`src/rtl/bnn_pkg.sv`:
```
// ---------------------------------------------------------------------------
// bnn_pkg
// Constants and types shared across the BNN core slice.
//   L1_NEURONS / L2_NEURONS : first- and second-layer neuron counts
//   NUM_NEURONS             : total entries in the weight file
//   NIBBLE_W                : width of the datapath weight-load nibble
//   loader_state_t          : weight loader sequencer states (fixed encoding)
// ---------------------------------------------------------------------------
package bnn_pkg;

  localparam int L1_NEURONS  = 8;
  localparam int L2_NEURONS  = 4;
  localparam int NUM_NEURONS = L1_NEURONS + L2_NEURONS;
  localparam int NIBBLE_W    = 4;

  typedef enum logic [2:0] {
    LD_IDLE      = 3'd0,
    LD_WAIT_BYTE = 3'd1,
    LD_SEND_LO   = 3'd2,
    LD_SEND_HI   = 3'd3,
    LD_FINISH    = 3'd4
  } loader_state_t;

endpackage

```
`src/rtl/bnn_weight_loader.sv`:
```
// ---------------------------------------------------------------------------
// bnn_weight_loader
// Reprograms the BNN weight file from a byte-wide host stream. Each accepted
// byte is replayed to the datapath as two nibbles (low first) on consecutive
// cycles, and the neuron write pointer is mirrored for the host.
//
// Ports:
//   clk, rst_n    clock (rising edge), synchronous active-low reset
//   ena           global enable; low freezes all state
//   start, abort  session open / early close requests (one-cycle)
//   wr_valid, wr_data, wr_ready   host byte handshake
//   load_en, load_nibble          datapath nibble-serial load port
//   busy, done, err, full         session status
//   neuron_idx    next neuron to be written (clears only on reset)
//   checksum      XOR of bytes accepted this session
//                 (only with BNN_LOADER_CHECKSUM_EN defined)
// ---------------------------------------------------------------------------
module bnn_weight_loader #(
  parameter int NUM_NEURONS = bnn_pkg::NUM_NEURONS,
  parameter int IDX_W       = 5
) (
  input  logic                         clk,
  input  logic                         rst_n,
  input  logic                         ena,
  input  logic                         start,
  input  logic                         abort,
  input  logic                         wr_valid,
  input  logic [7:0]                   wr_data,
  output logic                         wr_ready,
  output logic                         load_en,
  output logic [bnn_pkg::NIBBLE_W-1:0] load_nibble,
  output logic                         busy,
  output logic                         done,
  output logic                         err,
  output logic                         full,
  output logic [IDX_W-1:0]             neuron_idx
`ifdef BNN_LOADER_CHECKSUM_EN
  ,
  output logic [7:0]                   checksum
`endif
);

  import bnn_pkg::*;

  loader_state_t         state;
  logic [NIBBLE_W-1:0]   hi_nib;      // upper half of the accepted byte
  logic                  abort_pend;  // abort seen while a byte is in flight
  logic                  load_en_q;
  logic                  done_q;
  logic                  err_q;
  logic [IDX_W-1:0]      idx_inc;
  logic                  last_neuron;

  assign idx_inc     = neuron_idx + IDX_W'(1);
  assign last_neuron = (idx_inc == IDX_W'(NUM_NEURONS));

  // Strobes are held in flops while ena is low and masked here, so a paused
  // nibble is re-presented (not lost) once ena returns.
  assign wr_ready = (state == LD_WAIT_BYTE) & ena;
  assign load_en  = load_en_q & ena;
  assign done     = done_q & ena;
  assign err      = err_q & ena;

  always_ff @(posedge clk) begin
    if (!rst_n) begin
      state       <= LD_IDLE;
      hi_nib      <= '0;
      abort_pend  <= 1'b0;
      load_en_q   <= 1'b0;
      load_nibble <= '0;
      busy        <= 1'b0;
      done_q      <= 1'b0;
      err_q       <= 1'b0;
      full        <= 1'b0;
      neuron_idx  <= '0;
`ifdef BNN_LOADER_CHECKSUM_EN
      checksum    <= '0;
`endif
    end else if (ena) begin
      load_en_q <= 1'b0;
      done_q    <= 1'b0;
      err_q     <= 1'b0;

      case (state)
        LD_IDLE: begin
          // A coincident abort is simply ignored here.
          if (start) begin
            if (full) begin
              err_q <= 1'b1;
            end else begin
              state      <= LD_WAIT_BYTE;
              busy       <= 1'b1;
              abort_pend <= 1'b0;
`ifdef BNN_LOADER_CHECKSUM_EN
              checksum   <= '0;
`endif
            end
          end
        end

        LD_WAIT_BYTE: begin
          if (wr_valid) begin
            // The host already sees this byte as taken, so an abort in the
            // same cycle is deferred until the byte has been sent.
            state       <= LD_SEND_LO;
            hi_nib      <= wr_data[7:4];
            load_en_q   <= 1'b1;
            load_nibble <= wr_data[3:0];
            abort_pend  <= abort;
`ifdef BNN_LOADER_CHECKSUM_EN
            checksum    <= checksum ^ wr_data;
`endif
          end else if (abort) begin
            state  <= LD_FINISH;
            busy   <= 1'b0;
            done_q <= 1'b1;
          end
        end

        LD_SEND_LO: begin
          state       <= LD_SEND_HI;
          load_en_q   <= 1'b1;
          load_nibble <= hi_nib;
          if (abort) begin
            abort_pend <= 1'b1;
          end
        end

        LD_SEND_HI: begin
          neuron_idx <= idx_inc;
          full       <= last_neuron;
          if (last_neuron || abort_pend || abort) begin
            state  <= LD_FINISH;
            busy   <= 1'b0;
            done_q <= 1'b1;
          end else begin
            state <= LD_WAIT_BYTE;
          end
        end

        LD_FINISH: begin
          state <= LD_IDLE;
        end

        default: begin
          state <= LD_IDLE;
        end
      endcase
    end
  end

endmodule

```
`config.mk`:
```
export PLATFORM = asap7
export DESIGN_NAME = bnn_weight_loader
export DESIGN_NICKNAME = d
export VERILOG_FILES = /design/src/rtl/bnn_pkg.sv /design/src/rtl/bnn_weight_loader.sv
export SDC_FILE = /design/constraint.sdc
export NUM_CORES = 1
export LEC_CHECK = 0
export BUFFER_PORTS_ARGS = -buffer_cell BUFx2_ASAP7_75t_R
export CORE_ASPECT_RATIO = 0.6
export CORE_UTILIZATION = 30
export CORNER = BC
export DETAILED_ROUTE_END_ITERATION = 10
export GPL_TIMING_DRIVEN = 1
export PLACE_DENSITY = 0.52
export SYNTH_ARGS = -nofsm -noshare
export SYNTH_HDL_FRONTEND = slang
export SYNTH_SLANG_ARGS = --single-unit
```
`constraint.sdc`:
```
# times in ps, capacitances in fF
create_clock -name clk -period 220 [get_ports clk]
set_input_delay 0 -clock clk [delete_from_list [all_inputs] [get_ports clk]]
set_output_delay 0 -clock clk [all_outputs]
set_load 5 [all_outputs]
```
[After elaboration in Yosys (flattened, before gate mapping)]
Index checks and enable logic that the tools add are counted.
Widths: inputs -> output; s select.
Storage, ports and cells
  register bits after elaboration: 22
  latch bits: 0
  bits in writable memories: 0
  ROM bits: 0
  bits of input ports: 14
  output and inout port bits: 15
  logic and storage cells: 67
  memories: 0
Operators by class
  add/subtract/negate cells: 1
  multipliers: 0
  divide/modulo/power cells: 0
  order comparisons: 0
  eq/ne operators: 12
  shift operators: 0
  multiplexer cells: 28
  bitwise gates (word level): 4
  reductions and logical operators: 12
Operators by type and width (number)
  $mux 1: 16
  $mux 3: 5
  $ne 2x2->1 const B: 7
  $pmux 3 s4: 1
  $pmux 4 s2: 1
  $reduce_and 7->1: 1
  $eq 3x2->1 const B: 2
  $pmux 1 s3: 2
  $reduce_and 3->1: 2
  $reduce_and 6->1: 1
  $reduce_bool 3->1: 2
  $add 5x1->5 const B: 1
  $eq 5x4->1 const B: 1
  $and 1x1->1: 4
  $mux 4: 1
  $pmux 1 s2: 2
  $reduce_and 4->1: 1
  $eq 3x1->1 const B: 1
  $logic_not 3->1: 1
  $ne 3x3->1 const B: 1
  $logic_or 1x1->1: 2
  $reduce_and 2->1: 1
  $reduce_bool 2->1: 1

[Longest topological paths before layout]
Gate-level depths: netlist of the first run.
  word-level depth: 6
  depth in mapped cells: 7
  mapped depth without buffers: 5

[Least setup slack after synthesis of the first run]
No wires, ideal clock.
  kind: reg-to-reg
  from: register neuron_idx[0]
  to: register state[0]
  setup time: 10.1 ps
  arrival: 161.8 ps
  data required time: 209.9 ps
  setup slack: 48.1 ps
  stages on the path, launching flop included: 6
  clock period less this slack: 171.9 ps
  path through: DFFHQNx1 -> INVx1 -> AND5x1 -> NOR2x1 -> OR3x1 -> OA211x2
On the way
  cells in the longest elaborated chain, start to end: 6
Ends and longest elaborated chain
  start, declared: RTL line bnn_weight_loader.sv:36  | output logic [IDX_W-1:0] neuron_idx
  start signal, assigned: RTL line bnn_weight_loader.sv:130  | neuron_idx <= idx_inc;
  $add 5x1->5: RTL line bnn_weight_loader.sv:54  | assign idx_inc = neuron_idx + IDX_W'(1);
  $eq 5x4->1: RTL line bnn_weight_loader.sv:55  | assign last_neuron = (idx_inc == IDX_W'(NUM_NEURONS));
  $logic_or 1x1->1 (2 in series): RTL line bnn_weight_loader.sv:132  | if (last_neuron || abort_pend || abort) begin
  $mux 3: RTL line bnn_weight_loader.sv:132
  $pmux 3 s4: RTL line bnn_weight_loader.sv:84  | case (state)
  end signal, assigned: RTL line bnn_weight_loader.sv:91  | state <= LD_WAIT_BYTE;
  end signal, assigned: RTL line bnn_weight_loader.sv:133  | state <= LD_FINISH;
  end signal, assigned: RTL line bnn_weight_loader.sv:137  | state <= LD_WAIT_BYTE;
  end, declared: RTL line bnn_weight_loader.sv:45  | loader_state_t state;
Every way passes these cells.
A chain may end at the register's enable or synchronous reset.

[Worst setup path in the final report of the first run]
  from: register state[2]
  to: register load_nibble[1] (netlist bit)
On the way
  cells in the longest elaborated chain, start to end: 3
  elaborated cells on any way between the ends: 6
  classes of those cells: 3 x eq/ne; 1 x mux; 2 x reduce/logical
Ends and longest elaborated chain
  start signal, assigned: RTL line bnn_weight_loader.sv:66  | state <= LD_IDLE;
  start signal, assigned: RTL line bnn_weight_loader.sv:91
  start signal, assigned: RTL line bnn_weight_loader.sv:105  | state <= LD_SEND_LO;
  $eq 3x1->1 / $eq 3x2->1 (equally long branches): RTL line bnn_weight_loader.sv:84
  $ne 2x2->1 (no line) / $reduce_bool 2->1 (equally long branches)
  $reduce_and 3->1 (no line)
  end signal, assigned: RTL line bnn_weight_loader.sv:108  | load_nibble <= wr_data[3:0];
  end signal, assigned: RTL line bnn_weight_loader.sv:123  | load_nibble <= hi_nib;
  end, declared: RTL line bnn_weight_loader.sv:31  | output logic [bnn_pkg::NIBBLE_W-1:0] load_nibble,
Parallel ways exist; a longest one is shown, timed or not.

==> results of run 1 <==
==> Yosys cell counts, types with 2 or more instances <==
master    instances
OR2x2             2
DFFHQNx1         22
NAND2x1          21
OA211x2          13
AND3x1            6
BUFx2             2
OA21x2            5
NOR2x1           10
BUFx6f            2
OR5x1             3
AND5x1            3
AND2x2            5
BUFx3             3
OR3x1             6
INVx1            18
AO21x1            9
==> critical path, cell delays in order (launching register included) <==
cell and delay [ps]:
DFFHQNx1 68, AND2x4 26, NAND2x2 14, AO21x1 38, NAND2x1 13, OA211x2 21
==> worst paths after layout <==
check                           endpoint  depth (start not counted)
max          load_nibble[1]$_SDFFE_PN0P_                          5
min                state[1]$_SDFFE_PN0P_                          3
max reg2reg  load_nibble[1]$_SDFFE_PN0P_                          5
min reg2reg       load_en_q$_SDFFE_PN0P_                          2
==> per-stage QoR <==
| stage | power [mW] | worst slack (ps) | utilization | cells | cell area (sq um) |
|---|---|---|---|---|---|
| after floorplan | 0.233 | 48.1 | - | 142 | 17.4 |
| after global routing | 0.317 | 25.9 | 0.388 | 226 | 21.5 |
| final | 0.309 | 30.8 | 0.388 | 226 | 21.5 |
| after detailed placement | 0.245 | 31.7 | 0.363 | 207 | 20.1 |
| after global placement | 0.245 | 36.5 | 0.363 | 207 | 20.1 |
| after CTS | 0.310 | 32.3 | 0.388 | 226 | 21.5 |
==> cells by family after synthesis <==
logic type / Yosys count / synth area share
xor gates and xnor gates: 1 / 0.0101
AOI/OAI and AO/OA: 31 / 0.196
buffers and inverters: 26 / 0.0914
DFF: 22 / 0.369
and+or+nand+nor: 62 / 0.334
==> flip-flops by register name, summed over array words and instances, names as in the netlist <==
register	flops
hi_nib	4
state	3
load_nibble	4
busy	1
load_en_q	1
abort_pend	1
done_q	1
err_q	1
full	1
neuron_idx	5
==> per-layer routing <==
metal	part of all wire	wire length, um
M6	0	0
M3	0.39	141
M5	0.052	19
M4	0.096	35
M7	0	0
M2	0.46	167
==> repair_timing <==
item,CTS,global route
setup buffers,0,0
resized for setup,0,0
hold endpoints to repair,18,0
setup endpoints to repair,0,0
hold buffers,16,0
==> cell type report <==
type	count	area share
Clock buffer	3	0.0102
Tap cell	42	0.0569
Inverter	19	0.0413
Sequential cell	22	0.298
Timing Repair Buffer	46	0.157
Multi-Input combinational cell	94	0.436
==> power breakdown <==
| group | switching [mW] | total (mW) | internal [mW] | leakage (nW) |
|---|---|---|---|---|
| clock | 0.0451 | 0.0638 | 0.0188 | 0.130 |
| combinational | 0.0391 | 0.0772 | 0.0381 | 9.36 |
| sequential | 0.00786 | 0.168 | 0.160 | 3.61 |
==> results.py, run 1 <==
metrics = {
    "drt": {
        "routedWlPerCell_um": 1.61,
        "drc": 0,
        "ant_nets": 0,
        "avgViaCountPerCell": 6.07,
        "drtPass1Iterations": 3,
        "routed_wl_um": 363,
        "num_vias": 1372,
        "drtIter0Drc": 41,
    },
    "die": {
        "die_height_um": 7.90,
        "die_area_sq_um": 93.4,
        "die_w_um": 11.8,
        "fp-row-count": 21,
        "start_util": 0.314,
        "coreArea_sq_um": 55.4,
        "io_pins": 29,
    },
    "logic_synthesis": {
        "syn_inst": 142,
        "yosys.area.top_type": "DFFHQNx1",
        "ys.flop_type": "DFFHQNx1",
        "synth.top_cell.area_share": 0.369,
        "synth.distinct_cells": 28,
        "synth.area.top_cells": "DFFHQNx1 37%, NAND2x1 11%, OA211x2 8.7%",
        "ys_seq_elements": 22,
        "syn_area_per_cell_sq_um": 0.122,
        "syn-num-nets": 156,
        "synth-async-reset-ratio": 0,
        "ys_seq_area_frac": 0.369,
        "yosys_warnings": 1,
        "netlist_area_sq_um": 17.4,
    },
    "worst_hold_path": {
        "hold_path.class": "input port to flip-flop",
        "hp-start": "wr_valid",
    },
    "finish": {
        "fin_nets": 200,
        "most-common-layout-cells": "47 x BUFx2, 22 x DFFHQNx1, 21 x NAND2x1",
        "area_growth_syn_to_layout_pct": 23.7,
        "multi_input_area_sq_um": 9.39,
        "drive_gt1_frac": 0.440,
        "fill_cells": 282,
        "final_common_cell": "BUFx2",
        "ff_latch_area_sq_um": 6.42,
        "diodes": 0,
    },
    "sta": {
        "skew_ps": 3.35,
        "rsz0062_at_grt": "false",
        "tns_ps": 0,
        "slew_headroom": 0.793,
        "final_max_slew_viol_count": 0,
        "fmax_mhz": 5280,
        "layout_min_cycle_time_ps": 189,
        "worst_pin_slew_ps": 66.1,
        "hold_viol": 0,
        "holdWs_ps": 1.05,
        "setup_viol": 0,
        "fin_crit_sh": 0.860,
    },
    "clock_network": {
        "cts_made_buffers": 3,
        "cts_tree": "built",
        "clkTransAtPathRegs_ps": 27,
        "clockRootBuffer": "BUFx2",
        "cts_sinks": 22,
        "htreeDepth": 1,
        "clockBufferDepth": 2,
        "insertion_delay_ps": 36,
    },
    "outcome": {
        "outcome": "complete, no violations",
    },
    "place": {
        "port_buffers": 28,
        "gp_congestion": 0.500,
        "dp_hpwl_um": 275,
    },
    "power_and_ir_drop": {
        "power.density_nw_per_um2": 14400,
        "p_leak_nw": 13.1,
        "ir_drop_v": 0.00418,
    },
    "setup_path": {
        "r2r_setup_slack_ps": 31,
        "critPathLaunchType": "flip-flop",
        "cp-end-kind": "flip-flop",
        "cp_max_fo": 9,
        "startpoint": "state[2]$_SDFFE_PN0P_",
        "r2r_start": "state[2]$_SDFFE_PN0P_",
        "critPathArrivalTime_ps": 217,
        "crit_required_ps": 247,
        "crit_type": "flip-flop to flip-flop",
    },
    "global_route": {
        "grt_max_degree": 22,
        "overflow": 0,
        "grt.m3_usage": 0.0805,
        "gr-usage-all-layers": 0.0491,
        "grt_pass1_vias": 1283,
        "use_m4": 0.0269,
        "grt-busiest-layer": "M2",
        "use_m2": 0.123,
        "grt_pass1_wl_um": 580,
    },
    "run": {
        "cap_violations": 0,
    },
}
(Power assumes the default switching activity.)
==> inputs of run 2 (changes only) <==
--- a/config.mk
+++ b/config.mk
@@ -6,12 +6,14 @@
 export NUM_CORES = 1
 export LEC_CHECK = 0
 export BUFFER_PORTS_ARGS = -buffer_cell BUFx2_ASAP7_75t_R
+export CELL_PAD_IN_SITES_DETAIL_PLACEMENT = 0
+export CELL_PAD_IN_SITES_GLOBAL_PLACEMENT = 1
 export CORE_ASPECT_RATIO = 0.6
 export CORE_UTILIZATION = 30
 export CORNER = BC
 export DETAILED_ROUTE_END_ITERATION = 10
 export GPL_TIMING_DRIVEN = 1
-export PLACE_DENSITY = 0.52
+export PLACE_DENSITY = 0.62
 export SYNTH_ARGS = -nofsm -noshare
 export SYNTH_HDL_FRONTEND = slang
 export SYNTH_SLANG_ARGS = --single-unit
==> run 2 against run 1 <==
Against the previous run: critical path depth unchanged; via count increased by 1.2%; clock power about the same; register-to-register slack improved by 3 ps; non-clock buffer count unchanged; cell count unchanged; core utilization unchanged; first-iteration DRC count increased by 2.4%; total power about the same; critical path type unchanged; critical endpoint is now load_nibble[3]$_SDFFE_PN0P_; sequential power about the same; setup slack improved by 3.0 ps.
==> results.py, run 2 (synthesized netlist as in run 1, its figures left out) <==
metrics = {
    "finish": {
        "fin_nets": 200,
        "diodes": 0,
        "fin_cells": 226,
        "final_common_cell": "BUFx2",
        "most-common-layout-cells": "47 x BUFx2, 22 x DFFHQNx1, 21 x NAND2x1",
        "largestRegisters": "neuron_idx (5), hi_nib (4), load_nibble (4)",
        "area_growth_syn_to_layout_pct": 23.7,
        "drive_gt1_frac": 0.440,
        "top_register": "neuron_idx",
        "stdcell_area_sq_um": 21.5,
        "largest_register_ffs": 5,
        "fill_cells": 286,
    },
    "setup_path": {
        "critical_path.top_delay_family": "flip-flops",
        "critPathBufInv": 0,
        "critPathLaunchType": "flip-flop",
        "crit_path_max_incr_delay_ps": 66,
        "cp_max_fo": 9,
        "path_cells": "AND2x4, NAND2x2, AO21x1, NAND2x1, OA211x2",
        "crit_type": "flip-flop to flip-flop",
        "r2r_setup_slack_ps": 34,
        "slowest_stage": "DFFHQNx1",
        "cp-end-kind": "flip-flop",
        "crit_required_ps": 247,
        "critPathArrivalTime_ps": 214,
    },
    "place": {
        "port_buffers": 28,
        "gp_congestion": 0.528,
        "dp_hpwl_um": 266,
        "dpl_cell_area_sq_um": 20.1,
        "dp_cells": 207,
    },
    "sta": {
        "skew_ps": 2.74,
        "final_max_slew_viol_count": 0,
        "worst_pin_slew_ps": 63.3,
        "slew_headroom": 0.802,
        "tns_ps": 0,
        "fin_crit_sh": 0.847,
        "rsz0062_at_grt": "false",
        "fmax_mhz": 5370,
        "layout_min_cycle_time_ps": 186,
        "setup_viol": 0,
        "hold_viol": 0,
    },
    "run": {
        "cap_violations": 0,
    },
    "clock_network": {
        "clkTransAtPathRegs_ps": 27,
        "cts_setup_buffers": 0,
        "clockRootBuffer": "BUFx2",
        "htreeDepth": 1,
        "clockBufferDepth": 2,
        "cts_made_buffers": 3,
        "cts_sinks": 22,
        "cts_resized": 0,
        "cts_tree": "built",
        "insertion_delay_ps": 35,
    },
    "drt": {
        "num_vias": 1388,
        "drtIter0Drc": 42,
        "wl_m2_um": 160,
        "ant_nets": 0,
        "avgViaCountPerCell": 6.14,
        "route.m4.wl_um": 30,
        "drtPass1Iterations": 2,
        "routed_wl_um": 358,
        "drc": 0,
        "wl_m3_um": 142,
        "routedWlPerCell_um": 1.58,
    },
    "worst_hold_path": {
        "hold_path.class": "input port to flip-flop",
    },
    "outcome": {
        "outcome": "complete, no violations",
    },
    "die": {
        "die_height_um": 7.90,
        "die_area_sq_um": 93.4,
        "fp-row-count": 21,
        "io_pins": 29,
        "coreArea_sq_um": 55.4,
        "start_util": 0.314,
        "die_w_um": 11.8,
    },
    "global_route": {
        "grt_pass1_vias": 1276,
        "grt_max_degree": 22,
        "gr-usage-all-layers": 0.0487,
        "grt_pass1_wl_um": 572,
        "overflow": 0,
    },
    "power_and_ir_drop": {
        "ir_drop_v": 0.00447,
        "power.density_nw_per_um2": 14400,
        "p_leak_nw": 13.1,
    },
}
## run 2: cell counts in the layout (fill, tap and decap cells not counted)
Identical to the previous run, type by type.
## run 2: routing by layer
| metal | global-route usage | up-vias | part of all wire |
|---|---|---|---|
| M7 | 0 | - | 0 |
| M2 | 0.122 | 717 | 0.45 |
| M3 | 0.0787 | 81 | 0.40 |
| M6 | 0 | 0 | 0 |
| M4 | 0.0213 | 24 | 0.084 |
| M5 | 0.0186 | 0 | 0.067 |
| M1 | - | 566 | - |
## run 2: worst reg2reg max path, stage delays in order, from the launching register on
cell and delay, ps:
DFFHQNx1 66, AND2x4 26, NAND2x2 14, AO21x1 38, NAND2x1 14, OA211x2 21
## run 2: area by class of cell
class	count	area [sq um]	area share
well taps	42	1.22	0.0569
inverters	19	0.889	0.0413
clock buffers	3	0.219	0.0102
repair buffers	46	3.38	0.157
multi-input cells	94	9.39	0.436
flip-flops and latches	22	6.42	0.298
## run 2: path summary, 6_finish.rpt
path,endpoint,depth (start not counted),startpoint
worst max register to register,load_nibble[3]$_SDFFE_PN0P_,5,state[2]$_SDFFE_PN0P_
worst min-delay path,state[1]$_SDFFE_PN0P_,3,wr_valid
worst min register to register,load_en_q$_SDFFE_PN0P_,2,load_en_q$_SDFFE_PN0P_
worst max-delay path,load_nibble[3]$_SDFFE_PN0P_,5,state[2]$_SDFFE_PN0P_
## run 2: repair_timing
action,in CTS,in global routing
endpoints found under the hold margin,18,0
hold buffers,16,0
setup endpoints to repair,0,0
## run 2: per-stage QoR
stage	worst slack (ps)	hold slack, ps	power, mW	utilization
final	33.7	1.46	0.309	0.388
after global routing	26.3	1.72	0.319	0.388
after CTS	33.1	0.384	0.311	0.388
after detailed placement	33.1	22.6	0.245	0.363
after global placement	34.7	22.5	0.245	0.363
after floorplan	48.1	2.84	0.233	-
## run 2: where the power goes
| part | internal [mW] | switching [mW] |
|---|---|---|
| sequential | 0.160 | 0.00814 |
| combinational | 0.0381 | 0.0388 |
| clock | 0.0188 | 0.0452 |
| total | 0.217 | 0.0921 |
